This run uses the IHP SG13G2 PDK with a modified .lib file. The gates' delay, capacitance and power values were changed, so the results differ from those of the original IHP SG13G2. The other PDK files (.lef, .gds, wire RC) are unchanged.

**src/rtl/glb_access_ctrl.sv**
```systemverilog
// Command sequencer for the iact/psum/weight global buffers: streams words into a
// selected GLB, or reads a contiguous block out through a two-entry output FIFO.
module glb_access_ctrl #(
    parameter int DATA_BITWIDTH = 16,
    parameter int ADDR_BITWIDTH = 10
) (
    input  logic                     clk,
    input  logic                     reset,
    input  logic                     start,
    input  logic                     mode,
    input  logic [1:0]               sel,
    input  logic [ADDR_BITWIDTH-1:0] base_addr,
    input  logic [ADDR_BITWIDTH:0]   length,
    output logic                     busy,
    output logic                     done,
    output logic                     err,
    input  logic [DATA_BITWIDTH-1:0] in_data,
    input  logic                     in_valid,
    output logic                     in_ready,
    output logic [DATA_BITWIDTH-1:0] out_data,
    output logic                     out_valid,
    input  logic                     out_ready,
    output logic [2:0]               glb_read_req,
    output logic [2:0]               glb_write_en,
    output logic [ADDR_BITWIDTH-1:0] glb_r_addr,
    output logic [ADDR_BITWIDTH-1:0] glb_w_addr,
    output logic [DATA_BITWIDTH-1:0] glb_w_data,
    input  logic [DATA_BITWIDTH-1:0] glb_r_data_iact,
    input  logic [DATA_BITWIDTH-1:0] glb_r_data_psum,
    input  logic [DATA_BITWIDTH-1:0] glb_r_data_wght
);
    localparam int CW = ADDR_BITWIDTH + 1;

    typedef enum logic [1:0] {IDLE, WRITE, READ, DONE} state_t;

    state_t                   state, state_nxt;
    logic [1:0]               sel_q;
    logic [ADDR_BITWIDTH-1:0] base_q;
    logic [CW-1:0]            len_q, issue_cnt, retire_cnt;
    logic                     err_q;
    logic                     wr_pend;
    logic [ADDR_BITWIDTH-1:0] wr_addr;
    logic [DATA_BITWIDTH-1:0] wr_data;
    logic                     rd_pend;
    logic [DATA_BITWIDTH-1:0] fifo_mem [2];
    logic                     fifo_rd_ptr, fifo_wr_ptr;
    logic [1:0]               fifo_cnt;
    logic [DATA_BITWIDTH-1:0] rd_data_sel;
    logic [2:0]               sel_oh;
    logic                     accept, wr_hs, rd_issue, push, pop;

    assign sel_oh    = 3'b001 << sel_q;
    assign accept    = (state == IDLE) && start && (sel != 2'd3);
    assign in_ready  = (state == WRITE) && (issue_cnt < len_q);
    assign wr_hs     = in_valid && in_ready;
    assign out_valid = (fifo_cnt != 2'd0);
    assign pop       = out_valid && out_ready;
    assign push      = rd_pend;
    // A pop in the same cycle frees a slot, which keeps reads at one word per cycle.
    assign rd_issue  = (state == READ) && (issue_cnt < len_q) &&
                       ((3'(fifo_cnt) + 3'(rd_pend)) < (3'd2 + 3'(pop)));

    assign glb_read_req = rd_issue ? sel_oh : 3'b000;
    assign glb_write_en = wr_pend ? sel_oh : 3'b000;
    assign glb_r_addr   = base_q + issue_cnt[ADDR_BITWIDTH-1:0];
    assign glb_w_addr   = wr_addr;
    assign glb_w_data   = wr_data;
    assign out_data     = out_valid ? fifo_mem[fifo_rd_ptr] : '0;
    assign busy         = (state == WRITE) || (state == READ);
    assign done         = (state == DONE);
    assign err          = err_q;

    always_comb begin
        rd_data_sel = glb_r_data_iact;
        case (sel_q)
            2'd1:    rd_data_sel = glb_r_data_psum;
            2'd2:    rd_data_sel = glb_r_data_wght;
            default: rd_data_sel = glb_r_data_iact;
        endcase
    end

    // Zero-length commands pass through WRITE/READ for one cycle so done lands at t+2.
    always_comb begin
        state_nxt = state;
        case (state)
            IDLE:  if (accept) state_nxt = mode ? READ : WRITE;
            WRITE: if (issue_cnt == len_q && (wr_pend || len_q == '0)) state_nxt = DONE;
            READ:  if (len_q == '0 || (pop && retire_cnt + CW'(1) == len_q)) state_nxt = DONE;
            DONE:  state_nxt = IDLE;
            default: state_nxt = IDLE;
        endcase
    end

    always_ff @(posedge clk) begin
        if (reset) begin
            state       <= IDLE;
            sel_q       <= '0;
            base_q      <= '0;
            len_q       <= '0;
            issue_cnt   <= '0;
            retire_cnt  <= '0;
            err_q       <= 1'b0;
            wr_pend     <= 1'b0;
            wr_addr     <= '0;
            wr_data     <= '0;
            rd_pend     <= 1'b0;
            fifo_rd_ptr <= 1'b0;
            fifo_wr_ptr <= 1'b0;
            fifo_cnt    <= '0;
            for (int i = 0; i < 2; i++) fifo_mem[i] <= '0;
        end else begin
            state   <= state_nxt;
            err_q   <= (state == IDLE) && start && (sel == 2'd3);
            wr_pend <= wr_hs;
            rd_pend <= rd_issue;
            if (accept) begin
                sel_q      <= sel;
                base_q     <= base_addr;
                len_q      <= length;
                issue_cnt  <= '0;
                retire_cnt <= '0;
            end
            if (wr_hs) begin
                wr_addr   <= base_q + issue_cnt[ADDR_BITWIDTH-1:0];
                wr_data   <= in_data;
                issue_cnt <= issue_cnt + CW'(1);
            end
            if (rd_issue) issue_cnt <= issue_cnt + CW'(1);
            if (push) begin
                fifo_mem[fifo_wr_ptr] <= rd_data_sel;
                fifo_wr_ptr           <= ~fifo_wr_ptr;
            end
            if (pop) begin
                fifo_rd_ptr <= ~fifo_rd_ptr;
                retire_cnt  <= retire_cnt + CW'(1);
            end
            fifo_cnt <= fifo_cnt + 2'(push) - 2'(pop);
        end
    end
endmodule
```
**config.mk**
```make
export PLATFORM = ihp-sg13g2
export DESIGN_NAME = glb_access_ctrl
export DESIGN_NICKNAME = d
export VERILOG_FILES = /design/src/rtl/glb_access_ctrl.sv
export SDC_FILE = /design/constraint.sdc
export NUM_CORES = 1
export LEC_CHECK = 0
export BUFFER_PORTS_ARGS = -buffer_cell sg13g2_buf_4
export CORE_ASPECT_RATIO = 0.6
export CORE_UTILIZATION = 50
export DETAILED_ROUTE_END_ITERATION = 12
export LIB_FILES = /design/modified/sg13g2_stdcell_typ_1p20V_25C.lib
export PLACE_DENSITY = 0.7
export SLEW_MARGIN = 20
export SYNTH_ARGS = -nofsm -noshare
export SYNTH_HDL_FRONTEND = slang
export SYNTH_SLANG_ARGS = --single-unit
```
**constraint.sdc**
```tcl
create_clock -name clk -period 2.3 [get_ports clk]
set_input_delay 0.23 -clock clk [delete_from_list [all_inputs] [get_ports clk]]
set_output_delay 0.23 -clock clk [all_outputs]
set_load 0.01 [all_outputs]
```
**ihp-sg13g2_excerpts/config.mk**
```make
# From ihp-sg13g2/config.mk (excerpt)
# A value set with ?= is a default, which the design's own settings replace.
export DONT_USE_CELLS += \
sg13g2_lgcp_1 \
sg13g2_sighold \
sg13g2_slgcp_1 \
sg13g2_dfrbp_2
export MIN_ROUTING_LAYER    ?= Metal2
export MAX_ROUTING_LAYER    ?= Metal5
```
**ihp-sg13g2_excerpts/tech.lef**
```lef
# From ihp-sg13g2/lef/sg13g2_tech.lef (excerpt)
LAYER Metal2
  TYPE ROUTING ;
  DIRECTION VERTICAL ;
  PITCH 0.48 ;
  WIDTH 0.20 ;
END Metal2
LAYER Metal3
  TYPE ROUTING ;
  DIRECTION HORIZONTAL ;
  PITCH 0.42 ;
  WIDTH 0.20 ;
END Metal3
LAYER Metal4
  TYPE ROUTING ;
  DIRECTION VERTICAL ;
  PITCH 0.48 ;
  WIDTH 0.20 ;
END Metal4
LAYER Metal5
  TYPE ROUTING ;
  DIRECTION HORIZONTAL ;
  PITCH 0.42 ;
  WIDTH 0.20 ;
END Metal5
# From ihp-sg13g2/lef/sg13g2_stdcell.lef (excerpt)
SITE CoreSite
  CLASS CORE ;
  SIZE 0.48 BY 3.78 ;
END CoreSite
```
**ihp-sg13g2_excerpts/setRC.tcl**
```tcl
# From ihp-sg13g2/setRC.tcl (excerpt)
# Resistance in kohm and capacitance in pF, per um of wire. Final timing uses extracted values instead.
set_layer_rc -layer Metal2 -resistance 2.53519E-03 -capacitance 1.69121E-04
set_layer_rc -layer Metal3 -resistance 1.54329E-03 -capacitance 1.82832E-04
set_layer_rc -layer Metal4 -resistance 6.31424E-04 -capacitance 1.66454E-04
set_layer_rc -layer Metal5 -resistance 6.84051E-04 -capacitance 8.57431E-05
set_wire_rc -signal -resistance 2.07259E-03 -capacitance 1.73072E-04
set_wire_rc -clock -resistance 2.48603E-03 -capacitance 1.44812E-04
```
**ihp-sg13g2_excerpts/modified/cells.lib**
```liberty
/* modified .lib: these are not the original PDK's values */
/* An excerpt, not the whole library; the values are the modified ones that the flow read. It holds,
   for a selection of cell families, the type with the most instances after synthesis (run 1). It
   also covers part of the worst setup path after synthesis (run 1). Some of that path's arcs have
   their delay table, with only the index points near the path's slews and loads. Where several
   tables fit an arc's edges, the slowest sets its delay; tables that set no delay on this path are
   left out. The other tables are samples, cut to their first index points. Everything else is left
   out. */
/* /design/modified/sg13g2_stdcell_typ_1p20V_25C.lib (modified) */
library (sg13g2_stdcell_typ_1p20V_25C) {
  delay_model : table_lookup;
  capacitive_load_unit (1,pf);
  leakage_power_unit : "1pW";
  time_unit : "1ns";
  voltage_unit : "1V";
  input_threshold_pct_fall : 50;
  input_threshold_pct_rise : 50;
  nom_voltage : 1.2;
  output_threshold_pct_fall : 50;
  output_threshold_pct_rise : 50;
  slew_lower_threshold_pct_fall : 20;
  slew_lower_threshold_pct_rise : 20;
  slew_upper_threshold_pct_fall : 80;
  slew_upper_threshold_pct_rise : 80;
  power_lut_template (POWER_7x7ds1) {
    variable_1 : input_transition_time;
    variable_2 : total_output_net_capacitance;
  }
  lu_table_template (TIMING_DELAY_7x7ds1) {
    variable_1 : input_net_transition;
    variable_2 : total_output_net_capacitance;
  }
  power_lut_template (passive_POWER_7x1ds1) {
    variable_1 : input_transition_time;
  }
  cell (sg13g2_a21oi_1) {
    area : 9.072;
    cell_leakage_power : 219.796;
    pin (Y) {
      direction : "output";
      function : "!((A1*A2)+B1)";
      internal_power () {
        related_pin : "B1";
        rise_power (POWER_7x7ds1) {
          index_1 ("0.0186, 0.0966, 0.174");
          index_2 ("0.001, 0.0234");
          values ( \
            "0.00235911, 0.00282981", \
            "0.00229658, 0.00256801", \
            "0.00245858, 0.00248748" \
          );
        }
      }
    }
    pin (A1) {
      direction : "input";
      capacitance : 0.0022303;
    }
    pin (A2) {
      direction : "input";
      capacitance : 0.00225662;
    }
    pin (B1) {
      direction : "input";
      capacitance : 0.00212993;
    }
  }
  cell (sg13g2_a221oi_1) {
    area : 14.5152;
    pin (Y) {
      direction : "output";
      function : "!((A1*A2)+(B1*B2)+C1)";
      timing () {
        related_pin : "A2";
        timing_sense : negative_unate;
        timing_type : combinational;
        when : "(A1 * B1 * !B2 * !C1)";
        cell_rise (TIMING_DELAY_7x7ds1) {
          index_1 ("0.0186, 0.0966, 0.174");
          index_2 ("0.001, 0.0234");
          values ( \
            "0.0842209, 0.225978", \
            "0.10571, 0.24836", \
            "0.120309, 0.264988" \
          );
        }
      }
    }
    pin (A1) {
      direction : "input";
      capacitance : 0.00219525;
    }
    pin (A2) {
      direction : "input";
      capacitance : 0.00222183;
    }
    pin (B1) {
      direction : "input";
      capacitance : 0.00216415;
    }
    pin (B2) {
      direction : "input";
      capacitance : 0.00223524;
    }
    pin (C1) {
      direction : "input";
      capacitance : 0.00211337;
    }
  }
  cell (sg13g2_and2_1) {
    area : 9.072;
    cell_leakage_power : 280.724;
    pin (X) {
      direction : "output";
      function : "(A*B)";
      timing () {
        related_pin : "A";
        timing_sense : positive_unate;
        timing_type : combinational;
        cell_rise (TIMING_DELAY_7x7ds1) {
          index_1 ("0.0186, 0.0966");
          index_2 ("0.001, 0.0234");
          values ( \
            "0.051712, 0.105364", \
            "0.07682, 0.131231" \
          );
        }
      }
    }
    pin (A) {
      direction : "input";
      capacitance : 0.00172894;
    }
    pin (B) {
      direction : "input";
      capacitance : 0.00172456;
    }
  }
  cell (sg13g2_buf_1) {
    area : 7.2576;
    cell_leakage_power : 220.634;
    pin (X) {
      direction : "output";
      function : "A";
    }
    pin (A) {
      direction : "input";
      capacitance : 0.00185598;
    }
  }
  cell (sg13g2_buf_4) {
    area : 14.5152;
    pin (X) {
      direction : "output";
      function : "A";
      timing () {
        related_pin : "A";
        timing_sense : positive_unate;
        timing_type : combinational;
        cell_fall (TIMING_DELAY_7x7ds1) {
          index_1 ("0.0186, 0.0966");
          index_2 ("0.001, 0.0936");
          values ( \
            "0.0449601, 0.0911851", \
            "0.0718885, 0.11884" \
          );
        }
      }
    }
    pin (A) {
      direction : "input";
      capacitance : 0.00303576;
    }
  }
  cell (sg13g2_dfrbpq_1) {
    area : 48.9888;
    cell_leakage_power : 643.25;
    pin (Q) {
      direction : "output";
      function : "IQ";
      timing () {
        related_pin : "CLK";
        timing_sense : non_unate;
        timing_type : rising_edge;
        cell_rise (TIMING_DELAY_7x7ds1) {
          index_1 ("0.0186, 0.0966");
          index_2 ("0.001, 0.0234");
          values ( \
            "0.129739, 0.183891", \
            "0.160923, 0.215553" \
          );
        }
      }
    }
    pin (CLK) {
      direction : "input";
      capacitance : 0.00218805;
      internal_power () {
        rise_power (passive_POWER_7x1ds1) {
          index_1 ("0.0186, 0.0966, 0.174");
          values ( \
            "0.0134771, 0.0130058, 0.013038" \
          );
        }
      }
    }
    pin (D) {
      direction : "input";
      capacitance : 0.0011215;
    }
    pin (RESET_B) {
      direction : "input";
      capacitance : 0.00401846;
    }
    ff (IQ,IQN) {
      clear : "RESET_B'";
      clocked_on : "CLK";
      next_state : "D";
    }
  }
  cell (sg13g2_inv_1) {
    area : 5.4432;
    cell_leakage_power : 85.0543;
    pin (Y) {
      direction : "output";
      function : "!(A)";
    }
    pin (A) {
      direction : "input";
      capacitance : 0.00240866;
    }
  }
  cell (sg13g2_inv_4) {
    area : 10.8864;
    pin (Y) {
      direction : "output";
      function : "!(A)";
      timing () {
        related_pin : "A";
        timing_sense : negative_unate;
        timing_type : combinational;
        cell_fall (TIMING_DELAY_7x7ds1) {
          index_1 ("0.0186, 0.0966");
          index_2 ("0.001, 0.0936, 0.156");
          values ( \
            "0.0191922, 0.0850949, 0.126193", \
            "0.0377368, 0.138859, 0.183568" \
          );
        }
      }
    }
    pin (A) {
      direction : "input";
      capacitance : 0.00942572;
    }
  }
  cell (sg13g2_mux2_1) {
    area : 18.144;
    cell_leakage_power : 273.436;
    pin (X) {
      direction : "output";
      function : "(!S*A0)+(S*A1)";
      timing () {
        related_pin : "A0";
        timing_sense : positive_unate;
        timing_type : combinational;
        cell_rise (TIMING_DELAY_7x7ds1) {
          index_1 ("0.0186, 0.0966");
          index_2 ("0.001, 0.0234");
          values ( \
            "0.0528785, 0.100146", \
            "0.0766482, 0.124138" \
          );
        }
      }
    }
    pin (A0) {
      direction : "input";
      capacitance : 0.0020298;
    }
    pin (A1) {
      direction : "input";
      capacitance : 0.00210577;
    }
    pin (S) {
      direction : "input";
      capacitance : 0.00368673;
    }
  }
  cell (sg13g2_nand2_1) {
    area : 7.2576;
    cell_leakage_power : 100.745;
    pin (Y) {
      direction : "output";
      function : "!(A*B)";
      timing () {
        related_pin : "A";
        timing_sense : negative_unate;
        timing_type : combinational;
        cell_rise (TIMING_DELAY_7x7ds1) {
          index_1 ("0.0186, 0.0966, 0.174");
          index_2 ("0.001, 0.0234, 0.039");
          values ( \
            "0.0161298, 0.0616708, 0.0923682", \
            "0.031031, 0.0919542, 0.123747", \
            "0.0384673, 0.115949, 0.151538" \
          );
        }
      }
      internal_power () {
        related_pin : "B";
        rise_power (POWER_7x7ds1) {
          index_1 ("0.0186, 0.0966");
          index_2 ("0.001, 0.0234");
          values ( \
            "0.00222505, 0.00239335", \
            "0.00205104, 0.00223807" \
          );
        }
      }
    }
    pin (A) {
      direction : "input";
      capacitance : 0.0026262;
    }
    pin (B) {
      direction : "input";
      capacitance : 0.00271009;
    }
  }
  cell (sg13g2_nor2_1) {
    area : 7.2576;
    cell_leakage_power : 120.239;
    pin (Y) {
      direction : "output";
      function : "!(A+B)";
    }
    pin (A) {
      direction : "input";
      capacitance : 0.00206766;
    }
    pin (B) {
      direction : "input";
      capacitance : 0.00198496;
    }
  }
  cell (sg13g2_nor3_1) {
    area : 9.072;
    pin (Y) {
      direction : "output";
      function : "!(A+B+C)";
      timing () {
        related_pin : "C";
        timing_sense : negative_unate;
        timing_type : combinational;
        cell_rise (TIMING_DELAY_7x7ds1) {
          index_1 ("0.0186, 0.0966");
          index_2 ("0.001, 0.0234");
          values ( \
            "0.0500227, 0.232872", \
            "0.0727345, 0.259641" \
          );
        }
      }
    }
    pin (A) {
      direction : "input";
      capacitance : 0.00204747;
    }
    pin (B) {
      direction : "input";
      capacitance : 0.00205514;
    }
    pin (C) {
      direction : "input";
      capacitance : 0.00197116;
    }
  }
  cell (sg13g2_o21ai_1) {
    area : 9.072;
    cell_leakage_power : 227.952;
    pin (Y) {
      direction : "output";
      function : "!((A1+A2)*B1)";
      timing () {
        related_pin : "A1";
        timing_sense : negative_unate;
        timing_type : combinational;
        cell_rise (TIMING_DELAY_7x7ds1) {
          index_1 ("0.0186, 0.0966, 0.174");
          index_2 ("0.001, 0.0234");
          values ( \
            "0.043447, 0.145358", \
            "0.0619764, 0.166421", \
            "0.0740246, 0.184447" \
          );
        }
      }
    }
    pin (A1) {
      direction : "input";
      capacitance : 0.00340527;
    }
    pin (A2) {
      direction : "input";
      capacitance : 0.00337401;
    }
    pin (B1) {
      direction : "input";
      capacitance : 0.00324173;
    }
  }
  cell (sg13g2_or2_1) {
    area : 9.072;
    cell_leakage_power : 128.682;
    pin (X) {
      direction : "output";
      function : "(A+B)";
    }
    pin (A) {
      direction : "input";
      capacitance : 0.00229594;
    }
    pin (B) {
      direction : "input";
      capacitance : 0.00213632;
    }
  }
  cell (sg13g2_or3_1) {
    area : 12.7008;
    pin (X) {
      direction : "output";
      function : "(A+B+C)";
      timing () {
        related_pin : "A";
        timing_sense : positive_unate;
        timing_type : combinational;
        cell_fall (TIMING_DELAY_7x7ds1) {
          index_1 ("0.0186, 0.0966");
          index_2 ("0.001, 0.0234");
          values ( \
            "0.120998, 0.189197", \
            "0.145575, 0.213916" \
          );
        }
      }
    }
    pin (A) {
      direction : "input";
      capacitance : 0.00241263;
    }
    pin (B) {
      direction : "input";
      capacitance : 0.0023507;
    }
    pin (C) {
      direction : "input";
      capacitance : 0.00223486;
    }
  }
  cell (sg13g2_tiehi) {
    area : 7.2576;
    cell_leakage_power : 134.713;
    pin (L_HI) {
      direction : "output";
      function : "1";
    }
  }
  cell (sg13g2_xnor2_1) {
    area : 14.5152;
    cell_leakage_power : 325.261;
    pin (Y) {
      direction : "output";
      function : "!(A^B)";
      timing () {
        related_pin : "A";
        timing_sense : non_unate;
        timing_type : combinational;
        cell_rise (TIMING_DELAY_7x7ds1) {
          index_1 ("0.0186, 0.0966, 0.174");
          index_2 ("0.001, 0.0234, 0.039");
          values ( \
            "0.0348135, 0.119306, 0.176862", \
            "0.0524402, 0.139893, 0.197683", \
            "0.0633902, 0.157675, 0.215964" \
          );
        }
      }
    }
    pin (A) {
      direction : "input";
      capacitance : 0.00584666;
    }
    pin (B) {
      direction : "input";
      capacitance : 0.00529184;
    }
  }
}
```
(results with the modified .lib)
* Use of the excerpt's cells after synthesis (run 1)
** Instances and area
- nand2_1 :: number 159, area of all instances 1154.0 um^2
- dfrbpq_1 :: number 113, area of all instances 5535.7 um^2
- a21oi_1 :: number 99, area of all instances 898.1 um^2
- o21ai_1 :: number 60, area of all instances 544.3 um^2
- nor2_1 :: number 54, area of all instances 391.9 um^2
- buf_1 :: number 53, area of all instances 384.7 um^2
- inv_1 :: number 40, area of all instances 217.7 um^2
- xnor2_1 :: number 29, area of all instances 420.9 um^2
- nor3_1 :: number 24, area of all instances 217.7 um^2
- mux2_1 :: number 20, area of all instances 362.9 um^2
- and2_1 :: number 13, area of all instances 117.9 um^2
- a221oi_1 :: number 7, area of all instances 101.6 um^2
- buf_4 :: number 7, area of all instances 101.6 um^2
- or2_1 :: number 7, area of all instances 63.5 um^2
- or3_1 :: number 3, area of all instances 38.1 um^2
- inv_4 :: number 1, area of all instances 10.9 um^2
- tiehi :: number 1, area of all instances 7.3 um^2
- types not in the excerpt (20) :: number 190, area of all instances 2247.1 um^2
- total :: number 880, area of all instances 12816.0 um^2

* Cell delays on the worst setup path before layout (run 1)
No wires, ideal clock.
** Launch
- Path kind :: register to output
- Launch clock arrival :: 0.0000 ns
** Arc by arc
- dfrbpq_1 :: timing arc CLK->Q, transitions rise->rise, slew at the input 0.0000 ns, output load 0.0196 pF, cell delay 0.1672 ns, arrival at the output 0.1672 ns
- inv_4 :: timing arc A->Y, transitions rise->fall, slew at the input 0.0735 ns, output load 0.0113 pF, cell delay 0.0423 ns, arrival at the output 0.2095 ns
- a221oi_1 :: timing arc A2->Y, transitions fall->rise, slew at the input 0.0284 ns, output load 0.0049 pF, cell delay 0.1118 ns, arrival at the output 0.3212 ns
- nand4_1 :: timing arc A->Y, transitions rise->fall, slew at the input 0.0927 ns, output load 0.0072 pF, cell delay 0.0945 ns, arrival at the output 0.4157 ns
- or3_1 :: timing arc A->X, transitions fall->fall, slew at the input 0.0875 ns, output load 0.0029 pF, cell delay 0.1485 ns, arrival at the output 0.5643 ns
- buf_4 :: timing arc A->X, transitions fall->fall, slew at the input 0.0310 ns, output load 0.0112 pF, cell delay 0.0543 ns, arrival at the output 0.6186 ns
- nand2_1 :: timing arc A->Y, transitions fall->rise, slew at the input 0.0174 ns, output load 0.0046 pF, cell delay 0.0232 ns, arrival at the output 0.6418 ns
- nand2b_1 :: timing arc B->Y, transitions rise->fall, slew at the input 0.0222 ns, output load 0.0077 pF, cell delay 0.0478 ns, arrival at the output 0.6896 ns
- nor3_1 :: timing arc C->Y, transitions fall->rise, slew at the input 0.0420 ns, output load 0.0100 pF, cell delay 0.1308 ns, arrival at the output 0.8204 ns
** At the end point
- Arrival :: 0.8204 ns
- Data required time :: 2.0700 ns
- Slack :: 1.2496 ns

(results with the modified .lib)
==> flow_results.org, run 1 <==
** Outcome
- The run finished, with violations left.
- Violations in the final reports :: max-fanout violations

** Synth
- Synthesis produced 880 cells.
- Among all flip-flop cells after synthesis, the most frequent one is sg13g2_dfrbpq_1.
- In the post-synthesis netlist, the cell with the most instances is sg13g2_nand2_1.
- Sorting the synthesized cells by area gives the leading types as sg13g2_dfrbpq_1 43%, sg13g2_nand2_1 9.0%, sg13g2_a21oi_1 7.0%, sg13g2_o21ai_1 4.2%, sg13g2_nand2b_1 3.5%.
- For this run, the number of Yosys warnings is 1.
- By count the netlist is led by 159 x sg13g2_nand2_1, 113 x sg13g2_dfrbpq_1, 99 x sg13g2_a21oi_1, 60 x sg13g2_o21ai_1, 54 x sg13g2_nor2_1.
- After synthesis the cells add up to 12800 um2.
- Yosys top cell by area :: sg13g2_dfrbpq_1
- Sequential area share after synthesis :: 0.432
- Number of synthesized register bits :: 113
- Of the post-synthesis cell area, the dominant cell type holds 0.432.
- Mean post-synth cell area :: 14.6 um2
- The netlist uses 37 different library cells.

** Clocking
- The H-tree was split into 5 levels.
- After clock tree synthesis, the repair step resized 0 gates.
- Setup Buffers After CTS :: 0
- Clock-pin slew was measured on the worst setup and hold paths at 0.02 ns.
- Clock sink count :: 113
- TritonCTS built the clock tree.
- The clock passes through at most 3 buffers.
- Clock latency of the later-clocked register in the worst-skew pair :: 0.23 ns
- After clock tree synthesis, the flow added hold-fix buffers numbering 0.
- Clock root buffer :: sg13g2_buf_8
- Total CTS buffers :: 49

** Routing
- Via density :: 5.46
- Vias post-DR :: 6550
- In this run the remaining antenna-violating nets after routing total 0.
- Initial DRT Pass Iterations :: 4
- Starting DRC count in detailed routing :: 333
- Dividing the detail-routed wire length by the instance count gives 23.0 um.
- Total length of routed wires :: 27.5 mm
- Detailed routing placed a total of 325 um of wire on Metal4.
- Total length of routed Metal3 wires :: 12.4 mm
- Residual DRC count :: 0
- Wl on Metal2 :: 14.8 mm

** Place
- Setup Slack @ Placement :: 0.976 ns
- HPWL after detailed placement :: 22.0 mm
- In this run the tool buffered the top-level ports with 155 buffer cells.
- Routability-driven placement finished with a final weighted congestion of 0.474.
- The placed instances occupy a cell area of 15500 um2.

** Timing
- Post-route minimum period :: 1.52 ns
- For the pin with the worst max-slew slack, the measured transition is 0.287 ns.
- Summed over all failing endpoints, the final setup total negative slack is 0 ns.
- Based on the critical path, the design can be clocked at up to 659 MHz.
- Final hold analysis gives a worst-case slack of 0.117 ns.
- Setup violators final :: 0
- Worst slew margin :: 0.886
- Setup repair after global routing left no endpoint under its margin.
- Fraction of the cycle the final worst path needs :: 0.660
- The hold violation total from the final report was 0.
- The worst path meets setup with 0.782 ns of slack.
- Worst clock skew :: 0.00347 ns
- The count of final max-slew check failures came to 0.
- The max-fanout violation count came to 1.

** Global route
- Across every metal layer, demand over resource in global routing totals 0.0958.
- The initial antenna violation count was 0.
- Largest net degree at the start of global routing :: 17
- Number of global-route vias before repair :: 6968
- Summed over all layers, the global routing overflow is 0.
- Wire length of the first global-routing pass :: 44.3 mm

** Setup path
- Of all nets on the critical path, the largest fanout is 5.
- Classification of the worst setup path :: reg2out
- CP Data Arrival Time :: 1.29 ns
- The worst setup path is captured at a primary output.
- CP Launch Type :: flop
- Required time reported for the critical path endpoint :: 2.07 ns

** Finish
- From synthesis to final layout, the design area changed by 33.1%.
- N_diodes :: 0
- Sequential cell area :: 5540 um2
- At the end of the flow, the number of nets in the layout was 1279.
- In the final layout, the share of cells above drive strength 1 is 0.177.
- Summing all multi-input logic gate instances after layout gives 6110 um2.
- After routing the design area is 17100 um2.
- The layout has 1272 filler cells.

** Floorplanning
- Vert. Die Dim :: 159 um
- Placeable core area :: 25000 um2
- In this run the count of I/O pins placed on the die edge is 156.
- The die covers 38400 um2.
- Starting utilization of the core area :: 0.513
- Standard-cell row count :: 32
- The flow inserted 0 tap cells.
- Width of the die :: 242 um

** Power and ir drop
- Leakage power figure :: 1260 nW
- Worst IR drop on VDD :: 8650 uV
- Power per cell area :: 414 nW/um2

** Job
- Max-cap violations in this run came to 0.

** Worst hold path
- Hold Path Class :: in2reg
[worst paths after layout]
| path | cells after the start | endpoint | start | slack [ns] |
|---|---|---|---|---|
| worst min register to register | 2 | fifo_mem[1][1]$_SDFFCE_PN0P_ | fifo_mem[1][1]$_SDFFCE_PN0P_ | 0.22 |
| worst max-delay path | 8 | glb_read_req[2] | len_q[10]$_SDFFE_PP0P_ | 0.78 |
| worst min-delay path | 3 | base_q[6]$_SDFFE_PP0P_ | base_addr[6] | 0.12 |
| worst max register to register | 10 | issue_cnt[1]$_SDFFE_PP0P_ | issue_cnt[1]$_SDFFE_PP0P_ | 0.96 |
[placed cells by master (no fill, tap or decap), drive strengths merged]
master and count:
a21o 9, a21oi 99, a221oi 7, a22oi 24
and2 13, and3 7, and4 6, buf 276
dfrbpq 113, inv 57, mux2 20, nand2 160
nand2b 49, nand3 26, nand3b 5, nand4 8
nor2 54, nor2b 6, nor3 25, nor4 7
o21ai 60, or2 7, or3 3, or4 7
tiehi 113, xnor2 29, xor2 9
[registers in the layout, summed over array words and instances (netlist names), named ones only]
name and cells:
fifo_mem 32, glb_w_data 16, issue_cnt 11, len_q 11, retire_cnt 11, base_q 10, glb_w_addr 10, fifo_cnt 2
sel_q 2, state 2, err 1, fifo_rd_ptr 1, fifo_wr_ptr 1, push 1, wr_pend 1
[cell families after synthesis]
| logic type | Yosys count | share of synthesized area |
|---|---|---|
| xor gates and xnor gates | 38 | 0.0430 |
| buffers and inverters | 126 | 0.0909 |
| AOI/OAI and AO/OA | 199 | 0.150 |
| DFF | 113 | 0.432 |
| muxes | 20 | 0.0283 |
| and+or+nand+nor | 383 | 0.256 |
| other | 1 | 0.000566 |
[worst max-delay path, stage by stage (launching register included)]
cell,delay [ns]
sg13g2_dfrbpq_1,0.18
sg13g2_inv_4,0.05
sg13g2_a221oi_1,0.13
sg13g2_nand4_1,0.12
sg13g2_or3_1,0.20
sg13g2_nand2_1,0.04
sg13g2_nand2b_1,0.11
sg13g2_nor3_1,0.13
sg13g2_buf_4,0.10
[metal layers]
layer	part of all wire	vias to the layer above	track usage
Metal5	0.00054	-	0
Metal4	0.012	3	0
Metal3	0.45	79	0.163
Metal2	0.54	2933	0.226
Metal1	-	3535	-
[metrics by stage]
| stage | instances | power [mW] | util |
|---|---|---|---|
| after floorplan | 992 | 4.09 | - |
| after global placement | 1135 | 4.34 | 0.620 |
| after detailed placement | 1135 | 4.35 | 0.620 |
| after CTS | 1199 | 7.08 | 0.683 |
| after global routing | 1199 | 7.31 | 0.683 |
| final | 1199 | 7.06 | 0.683 |
[area by class of cell]
cell class                 instances  share of cell area
sequential                       113               0.325
timing repair buffer             227               0.163
inverter                          42              0.0138
clock buffer                      49              0.0882
multi-input combinational        640               0.358
clock inverter                    15             0.00479
tie                              113              0.0481
[power breakdown]
part | switching, mW | internal, mW
combinational | 0.411 | 0.413
clock | 0.702 | 2.02
sequential | 0.0662 | 3.45
Power figures use the tool's default switching activity.
==> run 2: changes to the inputs <==
ABC_AREA = 1   (was default)
PLACE_DENSITY = 0.72   (was 0.7)
clock period = 1.5 ns   (was 2.3 ns; I/O delays follow)
(results with the modified .lib)
==> flow_results.org, run 2 <==
** Outcome
- Outcome :: complete, but fails checks
- The final reports fail on max-fanout violations.

** Timing
- The post-route clock skew was 0.0111 ns (+0.00764 ns).
- The count of final max-slew check failures is 0 (unchanged).
- Pin slew with the least headroom to its limit :: 0.212 ns (-0.0747 ns)
- Based on the critical path, the design can be clocked at up to 734 MHz.
- Setup repair after global routing missed its margin :: false
- The aggregate negative setup slack was 0 ns (unchanged).
- The worst-case headroom to the max-slew limit is 0.915 (+0.0298).
- Setup violators final :: 0 (unchanged)
- The max-fanout violation count came to 1 (unchanged).
- The smallest clock period supported by the final layout is computed as 1.36 ns.
- Final Hold Violating Endpoints :: 0 (unchanged)
- In the finished design, the share of the clock period the worst path needs comes to 0.908.

** Clocking
- Clock tree from TritonCTS :: done
- Total CTS buffers :: 49 (unchanged)
- The number of H-tree levels came to 5 (unchanged).
- CTS placed an instance of sg13g2_buf_8 at the clock tree root.
- The clock slew at the register clock pins of the worst setup and hold paths came to 0.02 ns (about the same).
- Clock sink count :: 113 (unchanged)
- The cts-stage hold buffer count came to 0 (unchanged).
- The insertion delay of the later-clocked pin in the worst-skew pair came to 0.23 ns (about the same).
- Max clock buf depth :: 3 (unchanged)

** Worst hold path
- Hold Path Class :: in2reg

** Finish
- Fraction of final layout cells with drive strength greater than 1 :: 0.212 (+0.0351)
- Signed area change from the synthesized netlist to the final layout :: 41.3%
- Final Core Density :: 0.722 (+0.0387)
- Flip-flop count of the largest register after layout :: 32 (unchanged)
- The library cells used most frequently in the layout, excluding fill and tap cells, are 155 x sg13g2_buf_4, 113 x sg13g2_tiehi, 111 x sg13g2_dfrbpq_1.
- N_diodes :: 0 (unchanged)
- Layout net count :: 1170 (-8.5%)
- Leaving out fill and tap cells, the most frequent cell in the layout is sg13g2_buf_4.
- Register with the highest flop count :: fifo_mem

** Global route
- Largest net degree at the start of global routing :: 17 (unchanged)
- The first-pass GRT wire length is 39.8 mm (-10%).
- Antenna violations before repair :: 0 (unchanged)
- Number of global-route vias before repair :: 6150 (-12%)
- The overall overflow remaining after global route came to 0 (unchanged).
- Overall Global Routing Usage :: 0.100 (+0.00443)

** Synth
- The largest total area in the synthesized netlist belongs to sg13g2_dfrbpq_1.
- The cell count after synthesis came to 750 (-15%).
- The post-synthesis instance area came to 11100 um2 (-13%).
- The parity-gate share of the synthesized area counting xor and xnor cells came to 0.0431 (about the same).
- Mean post-synth cell area :: 14.8 um2 (+1.9%)
- Number of synthesized register bits :: 113 (unchanged)
- In the post-synthesis netlist, the cell with the most instances is sg13g2_dfrbpq_1.
- The part of the Yosys area used for sequential elements came to 0.498 (+0.0656).
- Main area contributors after synthesis :: sg13g2_dfrbpq_1 50%, sg13g2_o21ai_1 9.0%, sg13g2_a21oi_1 7.8%, sg13g2_nand2_1 7.0%, sg13g2_inv_1 4.6%
- Primary FF master, synth :: sg13g2_dfrbpq_1
- Share of Yosys cell area claimed by the top area cell type :: 0.498 (+0.0656)
- The fraction of the mapped netlist area in compound gates was 0.201 (+0.0510).
- Basic-gate share of the synthesized area counting and, or, nand and nor cells :: 0.167 (-0.0882)
- Yosys warning total :: 1 (unchanged)
- Number of distinct library cells after synthesis :: 30 (-19%)
- The share of synthesized area spent on multiplexers came to 0 (-0.0283).
- After synthesis, the largest family of logic cells by area is compound AO/OA/AOI/OAI gates.
- The commonest cells after synthesis are 113 x sg13g2_dfrbpq_1, 110 x sg13g2_o21ai_1, 107 x sg13g2_nand2_1, 96 x sg13g2_a21oi_1, 94 x sg13g2_inv_1.

** Job
- Maximum capacitance violations :: 0 (unchanged)

** Setup path
- The data arrival time at the worst-slack endpoint is 1.21 ns (-0.08 ns).
- Required time reported for the critical path endpoint :: 1.35 ns (-0.72 ns)
- Stage delay of the slowest cell on the critical path :: 0.18 ns (-0.02 ns)
- Among all stages on the critical path, the largest delay is contributed by sg13g2_dfrbpq_1.
- Classification of the worst setup path :: reg2out
- Worst-path cell chain :: inv_1, nand2_1, o21ai_1, o21ai_1, nand2_1, a21oi_1, o21ai_1, a21oi_2, nand2_1, nor3_1, buf_4
- The maximum fanout along the worst path is 7 (+2).
- Critical Path End Type :: primary output
- The worst setup path is launched from a flop.

** Floorplanning
- Vert. Die Dim :: 151 um (-5.3%)
- The boundary pin count came to 156 (unchanged).
- Standard-cell row count :: 30 (-6.3%)
- Width of the die :: 228 um (-5.8%)
- The core area was 21800 um2 (-13%).
- Well Taps :: 0 (unchanged)
- The die area is 34300 um2 (-11%).
- The initial standard-cell utilization of the core is 0.511 (-0.00237).

** Routing
- The number of remaining DRC errors came to 0 (unchanged).
- The routed via count is 5922 (-9.6%).
- The number of routed nets with antenna violations came to 0 (unchanged).
- The number of violations reported at the end of detailed-routing iteration 0 came to 304 (-8.7%).
- Initial DRT Pass Iterations :: 5 (+1)
- The average vias per placed instance is 5.43 (-0.55%).
- Total length of routed wires :: 25.5 mm (-7.3%)
- Per-cell routed wire length :: 23.4 um (+2.0%)

** Power and ir drop
- Power per cell area :: 754 nW/um2 (+82%)
- The static leakage was 1040 nW (-17%).
- Worst IR drop on VDD :: 28900 uV (+230%)

** Place
- The detailed placement HPWL was 20.4 mm (-7.1%).
- The final weighted congestion in routability-driven placement came to 0.504 (+6.4%).
- Port Buf Inserts :: 155 (unchanged)
run 2: cells by family (layout without fill, tap and decap cells):
kind of cell,after synthesis,in the layout
buf+inv,145,373
simple gates,225,225
other cells,1,113
xor+xnor,33,33
flops,113,113
compound gates,233,233
run 2: repair_timing:
action,CTS,global route
setup endpoints to repair,0,1
setup buffers,0,0
gates resized for setup,0,3
hold endpoints to repair,0,0
run 2: worst max-delay path: cells and delay by family (launching register included):
| family | cells | cell delay, ns |
|---|---|---|
| flops | 1 | 0.18 |
| buf+inv | 2 | 0.18 |
| simple gates | 4 | 0.35 |
| compound gates | 5 | 0.27 |
run 2: layer usage:
layer   track usage  routed length, um  part of all wire  up-vias
Metal1            -                  -                 -     3122
Metal2        0.238              12900              0.51     2651
Metal3        0.170              11900              0.47      144
Metal4            0                641             0.025        5
Metal5            0                 15           0.00059        -
run 2: cell type report:
cell class | count | area (um2)
Fill cell | 985 | 6050
Timing Repair Buffer | 211 | 2660
Tie cell | 113 | 820
Clock buffer | 49 | 1500
Inverter | 98 | 541
Multi-Input combinational cell | 491 | 4580
Sequential cell | 113 | 5540
Clock inverter | 15 | 81.6
run 2: power breakdown:
part	switching [mW]	internal, mW
Combinational	1.01	0.889
Clock	1.08	3.09
Sequential	0.164	5.62
Total	2.25	9.60
run 2: worst paths after layout:
check                           cells past startpoint                            to  slack [ns]                          from
worst min-delay path                                2               push$_SDFF_PP0_        0.04                         reset
worst max-delay path                               11               glb_read_req[0]        0.14         len_q[1]$_SDFFE_PP0P_
worst max register to register                     13     issue_cnt[2]$_SDFFE_PP0P_        0.27         len_q[1]$_SDFFE_PP0P_
worst min register to register                      2  fifo_mem[0][4]$_SDFFCE_PN0P_        0.22  fifo_mem[0][4]$_SDFFCE_PN0P_
run 2: through the flow:
step | cells | hold slack, ns | area [um2] | setup slack, ns | total power [mW]
floorplan | 862 | 0.201 | 11900 | 0.504 | 6.93
global placement | 1026 | 0.211 | 14100 | 0.372 | 7.61
detailed placement | 1026 | 0.213 | 14100 | 0.306 | 7.68
CTS | 1090 | 0.0336 | 15700 | 0.0908 | 11.9
global route | 1090 | 0.00373 | 15700 | 0.0210 | 12.3
finish | 1090 | 0.0433 | 15700 | 0.137 | 11.9
==> run 3: changes to the inputs <==
CORE_UTILIZATION = 32   (was 50)
PLACE_DENSITY = 0.48   (was 0.72)
(results with the modified .lib)
==> flow_results.org, run 3 (same netlist as run 2, synthesis figures left out) <==
** Routing
- The final wirelength was 25.7 mm (+0.63%).
- The wire length per cell after detailed routing was 23.5 um (+0.26%).
- Via density :: 5.11 (-5.9%)
- The number of remaining DRC errors came to 0 (unchanged).
- The routed via count is 5594 (-5.5%).
- Starting DRC count in detailed routing :: 164 (-46%)
- Initial DRT Pass Iterations :: 4 (-1)
- The number of routed nets with antenna violations was 0 (unchanged).

** Power and ir drop
- The cell-internal power is 9.61 mW (+0.14%).
- The fraction of power consumed by the clock network was 0.353 (+0.002).
- Sequential fraction of design power :: 0.486 (-0.002)
- The power share of the combinational group came to 0.161 (about the same).
- The switching part of the total power was 0.190 (+0.000475).
- The power density over the cells is 754 nW/um2 (about the same).
- Leakage power figure :: 2670 nW (+160%)
- The switching power summed over all nets came to 2.26 mW (+0.46%).
- Worst IR drop on VDD :: 18100 uV (-37%)

** Place
- The final weighted congestion in routability-driven placement was 0.483 (-4.3%).
- The post-placement cell area is 14100 um2 (about the same).
- The detailed placement HPWL came to 20.7 mm (+1.5%).
- The number of buffers inserted by port buffering is 155 (unchanged).

** Setup path
- Critical Path End Type :: primary output
- The maximum fanout along the worst path is 6 (-1).
- Classification of the worst setup path :: reg2out
- R2R setup slack :: 0.26 ns (about the same)
- Required time reported for the critical path endpoint :: 1.35 ns (about the same)
- Counting stages on the worst path, the most repeated cell is sg13g2_nand2_1.
- The cell depth of the worst flop-to-flop path is 13 (unchanged).
- The worst setup path is launched from a flop.
- Worst R2R Start :: issue_cnt[6]$_SDFFE_PP0P_
- The largest individual stage delay along the critical path comes from the cell sg13g2_dfrbpq_2.
- The endpoint identified for the worst register-to-register timing path is glb_w_data[2]$_SDFFE_PP0P_.
- The data arrival time at the worst-slack endpoint is 1.17 ns (-0.04 ns).
- Worst-path cell chain :: nor2_1, o21ai_1, nand2_1, nand2_1, nand2_1, nand3_1, nand3_1, nand3_1, nand3_1, nand3_1, nand2_1, nand2_1, nand2_1, inv_1, buf_4
- Stage delay of the slowest cell on the critical path :: 0.16 ns (-0.02 ns)

** Timing
- Setup violators final :: 0 (unchanged)
- The max-fanout violation count is 1 (unchanged).
- The final cycle utilization of the critical path is 0.881 (-0.0276).
- The post-route clock skew came to 0.00638 ns (-0.00473 ns).
- Final number of max-transition violations :: 0 (unchanged)
- Final Hold Violating Endpoints :: 0 (unchanged)
- Maximum clock frequency :: 757 MHz (+3.1%)
- The worst hold margin came to 0.0519 ns (+0.00856 ns).
- Pin slew with the least headroom to its limit :: 0.232 ns (+0.0197 ns)
- Post-route minimum period :: 1.32 ns (-0.0414 ns)
- Worst slew margin :: 0.908 (-0.00784)

** Worst hold path
- In this run the most critical hold path is launched from base_addr[2].
- Worst hold path endpoint :: base_q[2]$_SDFFE_PP0P_
- The tightest min-delay check is of the in2reg type.
- The instance count along the most critical hold path was 3 (+1).

** Clocking
- Reg clk slew, reported paths :: 0.02 ns (about the same)
- Total CTS buffers :: 49 (unchanged)
- The count of clock tree sinks was 113 (unchanged).
- TritonCTS built the clock tree.
- The number of H-tree levels came to 5 (unchanged).
- Clock latency of the later-clocked register in the worst-skew pair :: 0.23 ns (about the same)
- Clock root buffer :: sg13g2_buf_8
- Max clock buf depth :: 3 (unchanged)

** Finish
- The area of combinational cells with multiple inputs is 4580 um2 (unchanged).
- The layout cell share with drive strength beyond 1 was 0.215 (+0.00288).
- Register with the highest flop count :: fifo_mem
- In the layout the commonest cells are 155 x sg13g2_buf_4, 113 x sg13g2_tiehi, 110 x sg13g2_o21ai_1, 110 x sg13g2_dfrbpq_1, 109 x sg13g2_inv_1.
- Most common cell after layout, fill and taps aside :: sg13g2_buf_4
- The area occupied by registers was 5540 um2 (about the same).
- Flip-flop count of the largest register after layout :: 32 (unchanged)
- Final Core Density :: 0.469 (-0.253)
- The area growth from synthesis to layout is 41.6%.
- The number of antenna cells inserted is 0 (unchanged).
- Layout net count :: 1174 (+0.34%)
- The count of filler cells inserted in the layout came to 2051 (+110%).
- The final standard cell area without fillers was 15800 um2 (+0.23%).

** Floorplanning
- The tapcell count was 0 (unchanged).
- Starting utilization of the core area :: 0.331 (-0.180)
- Number of I/O pins :: 156 (unchanged)
- The die area was 49500 um2 (+44%).
- Standard-cell row count :: 37 (+23%)
- Placeable core area :: 33600 um2 (+54%)
- The overall die width is 276 um (+21%).
- Vert. Die Dim :: 179 um (+19%)

** Outcome
- Outcome :: complete, but fails checks
- The final reports fail on max-fanout violations.

** Global route
- Antenna violations before repair :: 0 (unchanged)
- The pin count of the biggest net entering global routing is 17 (unchanged).
- Number of global-route vias before repair :: 6169 (+0.31%)
- The global-route usage over all layers came to 0.0699 (-0.0303).
- The first-pass GRT wire length is 39.8 mm (about the same).
- Gr ovfl total :: 0 (unchanged)

** Job
- The reported max-cap violation count came to 0 (unchanged).
## run 3: metrics by stage
stage	std cells	total power, mW	worst slack (ns)	TNS, ns
after floorplan	862	6.93	0.504	0
after global placement	1026	7.72	0.307	0
after detailed placement	1026	7.71	0.273	0
after CTS	1090	12.0	0.102	0
after global routing	1094	12.4	-0.00232	-0.00232
final	1094	11.9	0.179	0
## run 3: power groups by stage
stage / Sequential (mW) / Clock [mW] / Combinational, mW
after detailed placement: 5.80 / 0 / 1.91
after global routing: 5.80 / 4.44 / 2.16
after floorplan: 5.76 / 0 / 1.16
after CTS: 5.77 / 4.26 / 1.92
after global placement: 5.80 / 0 / 1.92
final: 5.77 / 4.20 / 1.91
## run 3: how the worst max path moves through the flow
stage	start	to	slack (ns)	depth (start not counted)
5_1_grt	issue_cnt[1]$_SDFFE_PP0P_	glb_r_addr[9]	-0.002	15
2_1_floorplan	retire_cnt[0]$_SDFFE_PP0P_	state[0]$_SDFFE_PP0P_	0.50	14
3_5_place_dp	issue_cnt[6]$_SDFFE_PP0P_	glb_w_data[2]$_SDFFE_PP0P_	0.27	13
3_3_place_gp	issue_cnt[0]$_SDFFE_PP0P_	glb_w_data[9]$_SDFFE_PP0P_	0.31	14
4_1_cts	issue_cnt[0]$_SDFFE_PP0P_	glb_r_addr[9]	0.10	15
6_report	issue_cnt[1]$_SDFFE_PP0P_	glb_r_addr[9]	0.18	15
## run 3: area by class of cell
cell class	count	share of cell area
clock buffers	49	0.0955
clock inverters	15	0.00518
inverters	98	0.0343
multi-input cells	491	0.291
flip-flops and latches	113	0.352
tie cells	113	0.0520
repair buffers	215	0.171
## run 3: critical path, delay by kind of cell (launching register included)
| family | cells | cell delay, ns |
|---|---|---|
| flip-flops | 1 | 0.16 |
| buffers and inverters | 2 | 0.12 |
| AO/OA/AOI/OAI | 1 | 0.09 |
| AND/OR/NAND/NOR | 12 | 0.55 |
## run 3: repair_timing
item                                    in CTS  in global routing
setup buffers                                0                  4
hold buffers                                 0                  0
endpoints found under the setup margin       0                  3
resized for setup                            0                  4
## run 3: routing by layer
layer,global-route usage,wire (um),share of wire
Metal2,0.150,12600,0.49
Metal3,0.130,12800,0.50
Metal4,0.00171,226,0.0088
Metal5,0,0,0
